<file path="src/rtl/block_raster_writer.sv">
// Block-to-raster frame writer: 8x8 decoded blocks into a raster frame RAM.
// Define BLK_RASTER_ZIGZAG_EN to treat the in-block index as JPEG zigzag order.
module block_raster_writer #(
  parameter int IMG_W = 320,
  parameter int IMG_H = 240,
  parameter int A     = 17
) (
  input  logic         clk_i,
  input  logic         rst_ni,
  input  logic         start_i,
  input  logic         pix_valid_i,
  input  logic [7:0]   pix_data_i,
  output logic         pix_ready_o,
  output logic         ram_en_o,
  output logic         ram_we_o,
  output logic [A-1:0] ram_addr_o,
  output logic [7:0]   ram_data_o,
  output logic         busy_o,
  output logic         frame_done_o,
  output logic [10:0]  blk_cnt_o
);

  localparam int BW = IMG_W / 8;
  localparam int BH = IMG_H / 8;
  localparam int XW = (BW > 1) ? $clog2(BW) : 1;
  localparam int YW = (BH > 1) ? $clog2(BH) : 1;

  typedef enum logic [1:0] {IDLE, RUN, DONE} state_t;

  state_t        state;
  logic [5:0]    k;
  logic [XW-1:0] bx;
  logic [YW-1:0] by;
  logic          acc;
  logic          blk_end;
  logic          row_end;
  logic          last;
  logic [2:0]    r;
  logic [2:0]    c;
  logic [31:0]   addr;

  assign acc     = pix_ready_o & pix_valid_i;
  assign blk_end = (k == 6'd63);
  assign row_end = (bx == XW'(BW - 1));
  assign last    = blk_end & row_end & (by == YW'(BH - 1));

`ifdef BLK_RASTER_ZIGZAG_EN
  // zigzag index -> natural (raster) position inside the block
  localparam logic [5:0] ZZ [64] = '{
    6'd0,  6'd1,  6'd8,  6'd16, 6'd9,  6'd2,  6'd3,  6'd10,
    6'd17, 6'd24, 6'd32, 6'd25, 6'd18, 6'd11, 6'd4,  6'd5,
    6'd12, 6'd19, 6'd26, 6'd33, 6'd40, 6'd48, 6'd41, 6'd34,
    6'd27, 6'd20, 6'd13, 6'd6,  6'd7,  6'd14, 6'd21, 6'd28,
    6'd35, 6'd42, 6'd49, 6'd56, 6'd57, 6'd50, 6'd43, 6'd36,
    6'd29, 6'd22, 6'd15, 6'd23, 6'd30, 6'd37, 6'd44, 6'd51,
    6'd58, 6'd59, 6'd52, 6'd45, 6'd38, 6'd31, 6'd39, 6'd46,
    6'd53, 6'd60, 6'd61, 6'd54, 6'd47, 6'd55, 6'd62, 6'd63
  };
  assign {r, c} = ZZ[k];
`else
  assign {r, c} = k;
`endif

  assign addr = (32'(by) * 32'd8 + 32'(r)) * 32'(IMG_W)
              + 32'(bx) * 32'd8 + 32'(c);

  always_ff @(posedge clk_i or negedge rst_ni) begin
    if (!rst_ni) begin
      state        <= IDLE;
      k            <= '0;
      bx           <= '0;
      by           <= '0;
      blk_cnt_o    <= '0;
      pix_ready_o  <= 1'b0;
      busy_o       <= 1'b0;
      ram_en_o     <= 1'b0;
      ram_we_o     <= 1'b0;
      ram_addr_o   <= '0;
      ram_data_o   <= '0;
      frame_done_o <= 1'b0;
    end else begin
      ram_en_o     <= acc;
      ram_we_o     <= acc;
      frame_done_o <= acc & last;
      if (acc) begin
        ram_addr_o <= A'(addr);
        ram_data_o <= pix_data_i;
      end
      unique case (state)
        IDLE: if (start_i) begin
          state       <= RUN;
          k           <= '0;
          bx          <= '0;
          by          <= '0;
          blk_cnt_o   <= '0;
          pix_ready_o <= 1'b1;
          busy_o      <= 1'b1;
        end
        RUN: if (acc) begin
          k <= k + 6'd1;
          if (blk_end) begin
            blk_cnt_o <= blk_cnt_o + 11'd1;
            bx <= row_end ? '0 : bx + XW'(1);
            if (row_end) by <= by + YW'(1);
          end
          if (last) begin
            state       <= DONE;
            pix_ready_o <= 1'b0;
            busy_o      <= 1'b0;
          end
        end
        DONE:    state <= IDLE;
        default: state <= IDLE;
      endcase
    end
  end

endmodule

</file>
<file path="config.mk">
export PLATFORM = ihp-sg13g2
export DESIGN_NAME = block_raster_writer
export DESIGN_NICKNAME = d
export VERILOG_FILES = /design/src/rtl/block_raster_writer.sv
export SDC_FILE = /design/constraint.sdc
export NUM_CORES = 1
export LEC_CHECK = 0
export ABC_AREA = 1
export BUFFER_PORTS_ARGS = -buffer_cell sg13g2_buf_2
export CAP_MARGIN = 15
export CORE_ASPECT_RATIO = 0.7
export CORE_MARGIN = 20
export CORE_UTILIZATION = 45
export CTS_CLUSTER_SIZE = 4
export DETAILED_ROUTE_END_ITERATION = 10
export GPL_TIMING_DRIVEN = 0
export PLACE_DENSITY = 0.7
export SYNTH_ARGS = -nofsm -noshare
export SYNTH_HDL_FRONTEND = slang
export SYNTH_SLANG_ARGS = --single-unit
</file>
<file path="constraint.sdc">
create_clock -name clk_i -period 1.5 [get_ports clk_i]
set_clock_uncertainty 0.1 [all_clocks]
set_input_delay 0.225 -clock clk_i [delete_from_list [all_inputs] [get_ports clk_i]]
set_output_delay 0.225 -clock clk_i [all_outputs]
set_load 0.005 [all_outputs]
</file>
==> results.md, run 1 <==
- Fraction of the mapped netlist area in simple logic gates: 23.1%
- FILL cells: ~590
- Path depth of the worst reg2reg path: 13
- CP Class: reg2reg
- CP max-delay cell: dfrbpq_2
- Drt wl/cell: 22.4 µm
- Die Ht: 132 µm
- R2r startpoint: k[5]$_DFFE_PN0P_
- Critical path origin: k[5]$_DFFE_PN0P_
- Slew Viols, Final: 0
- Worst slew margin: 90.0%
- Final routed DRC violation total: 0
- Xor/xnor cell area share of the yosys netlist: about 5.4%
- Syn Area/Cell: 15.7 µm²
- Worst hold path type: in2reg
- Top FF cell, synth: dfrbpq_1
- Max incr delay on CP: 220 ps
- Pleak: 321 nW
- WL Metal4: 266 µm
- Synth warn: 1
- Share of cells above drive strength 1: approximately 30%
- Util after Layout: roughly three fifths
- Max-fanout violation count: 1
- Drt total wl: ~11000 µm
- Storage cell area: 2860 µm²
- Area Growth Syn to Fin: 30.1%
- Synth top area cells: dfrbpq_1 (53%), nand2_1 (5.9%), nor2_1 (5.1%)
- Critical Path AT: 1670 ps
- Fin area: 7010 µm²
- DRT Pass-1 Iters: 4
- Cells after Synth: around 340
- RSZ-0062 raised after global routing: yes
- Switching share of power: 25.7%
- Delay-heaviest family, CP: simple AND/OR/NAND/NOR gates
- WP data required: ~1600 ps
- Crit path depth: 13
- Routability Congestion: ~0.52
- Compound-Gate Fraction of Synth Area: 8.75%
- Area occupied by multi-input gates: 2250 µm²
- Finished Layout Cells: 490
- Pin count of the biggest net entering global routing: 17
- Diode count: 0
- R2R Setup Slk: -70 ps
- # setup viols final: 5
- Final Critical Period: 1570 ps
- GR Overflow Total: 0
- Post-DP HPWL: 7620 µm
- Final Hold Viols: 0
- Worst Setup EP: ram_addr_o[14]$_DFFE_PN0P_
- Maximum fanout along the worst path: 5
- Slack of the critical path: -68.6 ps
- Routed Antenna Nets: 0
- Placed inst area: 5980 µm²
- Sequential fraction of the synthesis area: 52.7%
- Root buffer cell: buf_4
- Post-synth top area cell: dfrbpq_1
- CP endpoint kind: register
- Placed cells: 412
- Initial antenna violation count: 0
- Maximum vdd drop: between 40 and 50 mV
- Port Buf Inserts: between 50 and 60
- Cell area power density: 789 nW/µm²
- RR Endpoint: ram_addr_o[14]$_DFFE_PN0P_
- F_max: 638 MHz
- Row count: 23
- CTS H-tree depth: 4
- IO Count: 53
- Status: finished, violations left
- Period utilisation layout: 105%
- Unique masters post-synth: 28
- Routed wl Metal3: 4810 µm
- Vias: 2688
- Clock Latency Late Sink: about 330 ps
- Crit-path cells: nand2_2, o21ai_1, nand2_2, buf_1, nand2_2, nand3_1, nand2_2, xnor2_1, nor2_2, buf_1, nor2_2, nand2b_1, a21oi_1
- Tap cells: 0
- #FFs+latches synth: 58
- Clock power frac: 22.8%
- Metal2 wire length: a little under 6000 µm
- Nature of the critical path startpoint: register
- Vias per cell: 5.49
- Nets: 498
- Die Width: around 170 µm
- Failing checks: max-fanout violations, negative setup slack
- Max clock buf depth: 2
- Die area: 22500 µm²
- Pint: 0.00411 W
- CP dominant cell by count: nand2_2
- Main combinational cell family by area after synthesis: simple AND/OR/NAND/NOR gates
- Post-Syn Area: 5390 µm²
- Initial Utilization: around 47%
- Syn nets: roughly 360
- First-pass GRT wire length: 16700 µm
- TritonCTS clock tree: done
- Synth top area share: 52.7%
- Combinational share of power: 28.5%
- Number of buffers created by CTS: 17
- Initial DRC count: around 120
- Vias in the first global route: 2688
- CORE AREA: 11400 µm²
- Top cells by count, synth: dfrbpq_1 (58), inv_1 (44), nand2_1 (44), nor2_1 (38), o21ai_1 (25)
- Clk slew on worst S/H paths: 30 ps
- Sw Pwr: roughly 0.0014 W
- Post-synthesis mux area share: 3.03%
- Max-cap violations: 0
- Sum of buffers and inverters on the critical path: 2
- Count leader, synth: dfrbpq_1
- CTS sink cnt: just under 60
- Worst-margin pin slew: 251 ps
- Total GRT Usage: 6.61%
- Sequential fraction of design power: around half
power by group through the flow:
stage               sequential [W]  combinational [W]  clock (W)
global placement           0.00270            0.00117          0
detailed placement         0.00270            0.00121          0
floorplan                  0.00268           0.000798          0
finish                     0.00269            0.00158    0.00126
CTS                        0.00268            0.00141    0.00128
global route               0.00271            0.00175    0.00135
logic make-up (layout without fill, tap and decap cells):
logic type	Yosys count	count (layout)
buf+inv	60	206
simple gates	146	146
flops	58	58
compound gates	51	51
xor+xnor	20	20
mux	9	9
area by class of cell:
cell class / instances / share of cell area, %
Clock inverter: 6 / 0.466
Inverter: 52 / 4.45
Clock buffer: 17 / 5.59
Timing Repair Buffer: 123 / 15.5
Sequential cell: 58 / 40.8
Multi-Input combinational cell: 226 / 32.2
Buffer: 8 / 1.09
registers in the layout, indices dropped and copies added, names as in the netlist:
register,count
k,6
frame_done_o,1
busy_o,1
bx,6
blk_cnt_o,11
ram_we_o,1
by,5
ram_data_o,8
ram_addr_o,17
state,2
cell usage in the layout, fill, tap and decap left out:
master	n
nand3_1	13
nor4_1	1
nand3b_1	2
buf_1	63
inv_4	2
o21ai_1	25
nor3_2	1
buf_8	18
inv_1	46
nand2_2	26
buf_4	1
inv_2	10
a21oi_1	24
buf_2	58
and2_1	1
a21o_1	1
xnor2_1	14
nor2_1	30
mux2_1	9
nand4_1	3
nor2b_2	2
a21oi_2	1
nand2b_1	6
nand2_1	32
dfrbpq_1	49
dlygate4sd3_1	8
dfrbpq_2	9
and3_1	2
xor2_1	6
nor3_1	9
nor2_2	18
how the worst min path moves through the flow:
stage,end,depth (start not counted),slack (ps),from
floorplan,ram_addr_o[0]$_DFFE_PN0P_,2,180,ram_addr_o[0]$_DFFE_PN0P_
detailed placement,ram_addr_o[1]$_DFFE_PN0P_,2,190,ram_addr_o[1]$_DFFE_PN0P_
finish,frame_done_o$_DFF_PN0_,3,70,pix_valid_i
global placement,ram_addr_o[3]$_DFFE_PN0P_,2,180,ram_addr_o[3]$_DFFE_PN0P_
CTS,frame_done_o$_DFF_PN0_,3,50,pix_valid_i
global route,frame_done_o$_DFF_PN0_,3,60,pix_valid_i
worst min-delay path, cell delays in order:
cell,delay (ps)
buf_2,70
nand2_2,90
nor3_1,70
metrics by stage:
step / TNS (ps) / setup slack, ps / total power (W) / hold slack (ps)
2_1_floorplan: 0 / 109 / 0.00348 / 176
3_3_place_gp: -2660 / -186 / 0.00386 / 180
3_5_place_dp: -2940 / -243 / 0.00392 / 186
4_1_cts: 0 / 4.46 / 0.00537 / 54.4
5_1_grt: -844 / -201 / 0.00580 / 62.3
6_report: -192 / -68.6 / 0.00553 / 66.8
layer usage:
metal   up-vias  GRT usage [%]  share of wire [%]
Metal1     1425              -                  -
Metal2     1209           15.7                 54
Metal3       54           11.1                 44
Metal4        0          0.101                2.4
Metal5        -              0                  0
what timing repair did:
action	CTS	global route
pin swaps	13	22
setup buffers	30	21
hold buffers	8	0
cloned	0	0
resized for setup	16	28
setup endpoints to repair	18	27
endpoints found under the hold margin	8	0
(Power assumes the default switching activity.)
==> inputs of run 2 (changes only) <==
- SKIP_LAST_GASP: unset -> 1
==> run 2 against run 1 <==
Compared with the run above: the run still ends with max-fanout violations, negative setup slack unresolved; first-iteration DRC count rose by 7.7%; final cell count did not move; largest cell class unchanged; combinational power barely moved; via count rose by 0.60%; maximum frequency down 0.21%; power is 0.17% lower; routed wire length shrank 0.21%; die area stayed put; critical endpoint unchanged.
==> results.md, run 2 (synthesis gave the netlist of run 1 again) <==
- Share of cells above drive strength 1: 29.2% (-0.61 points)
- Biggest register: ram_addr_o
- Final routed DRC violation total: 0 (unchanged)
- Critical Path AT: 1680 ps (about the same)
- Status: finished, violations left
- # setup viols final: 5 (unchanged)
- Die Ht: 132 µm (unchanged)
- Worst hold path type: in2reg
- TritonCTS clock tree: done
- Most frequent cells in the layout: buf_1 (66), buf_2 (55), dfrbpq_1 (49)
- Routed Antenna Nets: 0 (unchanged)
- Total GRT Usage: 6.61% (unchanged)
- Pleak: 322 nW (+0.31%)
- Initial DRC count: 126 (+7.7%)
- Hold Crit Depth: 3 (unchanged)
- Vias in the first global route: 2688 (unchanged)
- Pin count of the biggest net entering global routing: 17 (unchanged)
- First-pass GRT wire length: 16700 µm (unchanged)
- WL Metal4: 308 µm (+16%)
- Path depth of the worst reg2reg path: 13 (unchanged)
- Period utilisation layout: 105% (+0.22 points)
- Routed wl Metal3: 4800 µm (-0.17%)
- GR Overflow Total: 0 (unchanged)
- Area Growth Syn to Fin: 30.0% (about the same)
- Diode count: 0 (unchanged)
- Max-cap violations: 0 (unchanged)
- Fin area: 7000 µm² (about the same)
- Drt total wl: 11000 µm (-0.21%)
- Crit-path cells: nand2_2, o21ai_1, nand2_2, buf_1, nand2_2, nand3_1, nand2_2, xnor2_1, nor2_2, buf_1, nor2_2, nand2b_1, a21oi_1
- Drt wl/cell: 22.4 µm (-0.21%)
- Vias per cell: 5.52 (+0.60%)
- Nature of the critical path startpoint: register
- Final Critical Period: 1570 ps (+3.27 ps)
- CP max-delay cell: dfrbpq_2
- Clock Latency Late Sink: 320 ps (about the same)
- Final Hold Viols: 0 (unchanged)
- Initial Utilization: 47.5% (unchanged)
- Placed inst area: 5980 µm² (unchanged)
- CP Class: reg2reg
- IO Count: 53 (unchanged)
- CP endpoint kind: register
- WHS Endpoint: frame_done_o$_DFF_PN0_
- CTS sink cnt: 58 (unchanged)
- Cell area power density: 788 nW/µm² (about the same)
- Worst-margin pin slew: 252 ps (+0.473 ps)
- Slack of the critical path: -71.9 ps (-3.27 ps)
- CP dominant cell by count: nand2_2
- Clk slew on worst S/H paths: 30 ps (about the same)
- Maximum vdd drop: 40.1 mV (about the same)
- Initial antenna violation count: 0 (unchanged)
- Number of buffers created by CTS: 17 (unchanged)
- Most common cell after layout, fill and taps aside: buf_1
- Delay-heaviest family, CP: simple AND/OR/NAND/NOR gates
- RSZ-0062 raised after global routing: yes
- WP data required: 1600 ps (about the same)
- R2R Setup Slk: -70 ps (about the same)
- Row count: 23 (unchanged)
- Max incr delay on CP: 220 ps (about the same)
- Worst slew margin: 90.0% (about the same)
- Final Total Pwr: 0.00552 W (-0.17%)
- Slew Viols, Final: 0 (unchanged)
- CTS H-tree depth: 4 (unchanged)
- Die area: 22500 µm² (unchanged)
- Nets: 498 (unchanged)
- R2r startpoint: k[5]$_DFFE_PN0P_
- DRT Pass-1 Iters: 4 (unchanged)
- Port Buf Inserts: 52 (unchanged)
- Failing checks: max-fanout violations, negative setup slack
- F_max: 636 MHz (-0.21%)
- Post-DP HPWL: 7620 µm (unchanged)
- Die Width: 171 µm (unchanged)
- RR Endpoint: ram_addr_o[14]$_DFFE_PN0P_
- Root buffer cell: buf_4
- Max reg flops: 17 (unchanged)
- Top flop regs: ram_addr_o (17), blk_cnt_o (11), ram_data_o (8)
- Util after Layout: 61.7% (about the same)
- Routability Congestion: 0.523 (unchanged)
- Fin Hold WS: 66.5 ps (-0.264 ps)
- Maximum fanout along the worst path: 5 (unchanged)
- Max clock buf depth: 2 (unchanged)
- Hold Path Origin: pix_valid_i
- Vias: 2704 (+0.60%)
- Max-fanout violation count: 1 (unchanged)
- Metal2 wire length: 5860 µm (-0.96%)
- Tap cells: 0 (unchanged)
- CORE AREA: 11400 µm² (unchanged)
- Sum of buffers and inverters on the critical path: 2 (unchanged)
[run 2: cell count changes in the layout (fill, tap and decap cells not counted)]
cell / delta
buf_1: +3
buf_2: -3
[run 2: repair_timing]
action | in CTS | in global routing
pin swaps | 13 | 22
gates resized for setup | 16 | 25
hold buffers | 8 | 0
setup buffers | 30 | 21
endpoints found under the setup margin | 18 | 27
hold endpoints to repair | 8 | 0
[run 2: layer usage]
layer   up-vias  global-route usage, %  share of wire [%]
Metal1     1426                      -                  -
Metal2     1219                   15.7                 53
Metal3       59                   11.1                 44
Metal4        0                  0.101                2.8
Metal5        -                      0                  0
[run 2: worst max path at each step]
stage / start / to / slack (ps) / cells after the start
floorplan: k[3]$_DFFE_PN0P_ / ram_addr_o[15]$_DFFE_PN0P_ / 110 / 11
global placement: start_i / by[2]$_DFFE_PN0P_ / -190 / 11
detailed placement: start_i / blk_cnt_o[1]$_DFFE_PN0P_ / -240 / 10
CTS: k[5]$_DFFE_PN0P_ / ram_addr_o[15]$_DFFE_PN0P_ / 4 / 12
global route: k[5]$_DFFE_PN0P_ / ram_addr_o[15]$_DFFE_PN0P_ / -200 / 13
finish: k[5]$_DFFE_PN0P_ / ram_addr_o[14]$_DFFE_PN0P_ / -70 / 13
[run 2: per-stage QoR]
stage	TNS [ps]	std cells	worst slack (ps)
final	-207	490	-71.9
after global routing	-876	490	-200
after CTS	0	473	4.46
after detailed placement	-2940	412	-243
after global placement	-2660	396	-186
after floorplan	0	344	109
[run 2: power by group]
part | total [W] | switching (W) | internal [W]
registers | 0.00269 | 0.000144 | 0.00255
logic | 0.00157 | 0.000825 | 0.000742
clock network | 0.00126 | 0.000450 | 0.000813
[run 2: worst reg2reg max path: cells and delay by family (launching register included)]
family	cells	stage delay [ps]
XOR/XNOR	1	190
flip-flops	1	220
buffers and inverters	2	190
AND/OR/NAND/NOR	8	580
AO/OA/AOI/OAI	2	190
[run 2: area by class of cell]
cell class / instances / area, µm²
fill: 587 / 4350
sequential: 58 / 2860
multi-input combinational: 226 / 2250
timing repair buffer: 123 / 1080
clock buffer: 17 / 392
inverter: 52 / 312
buffer: 8 / 76.2
clock inverter: 6 / 32.7
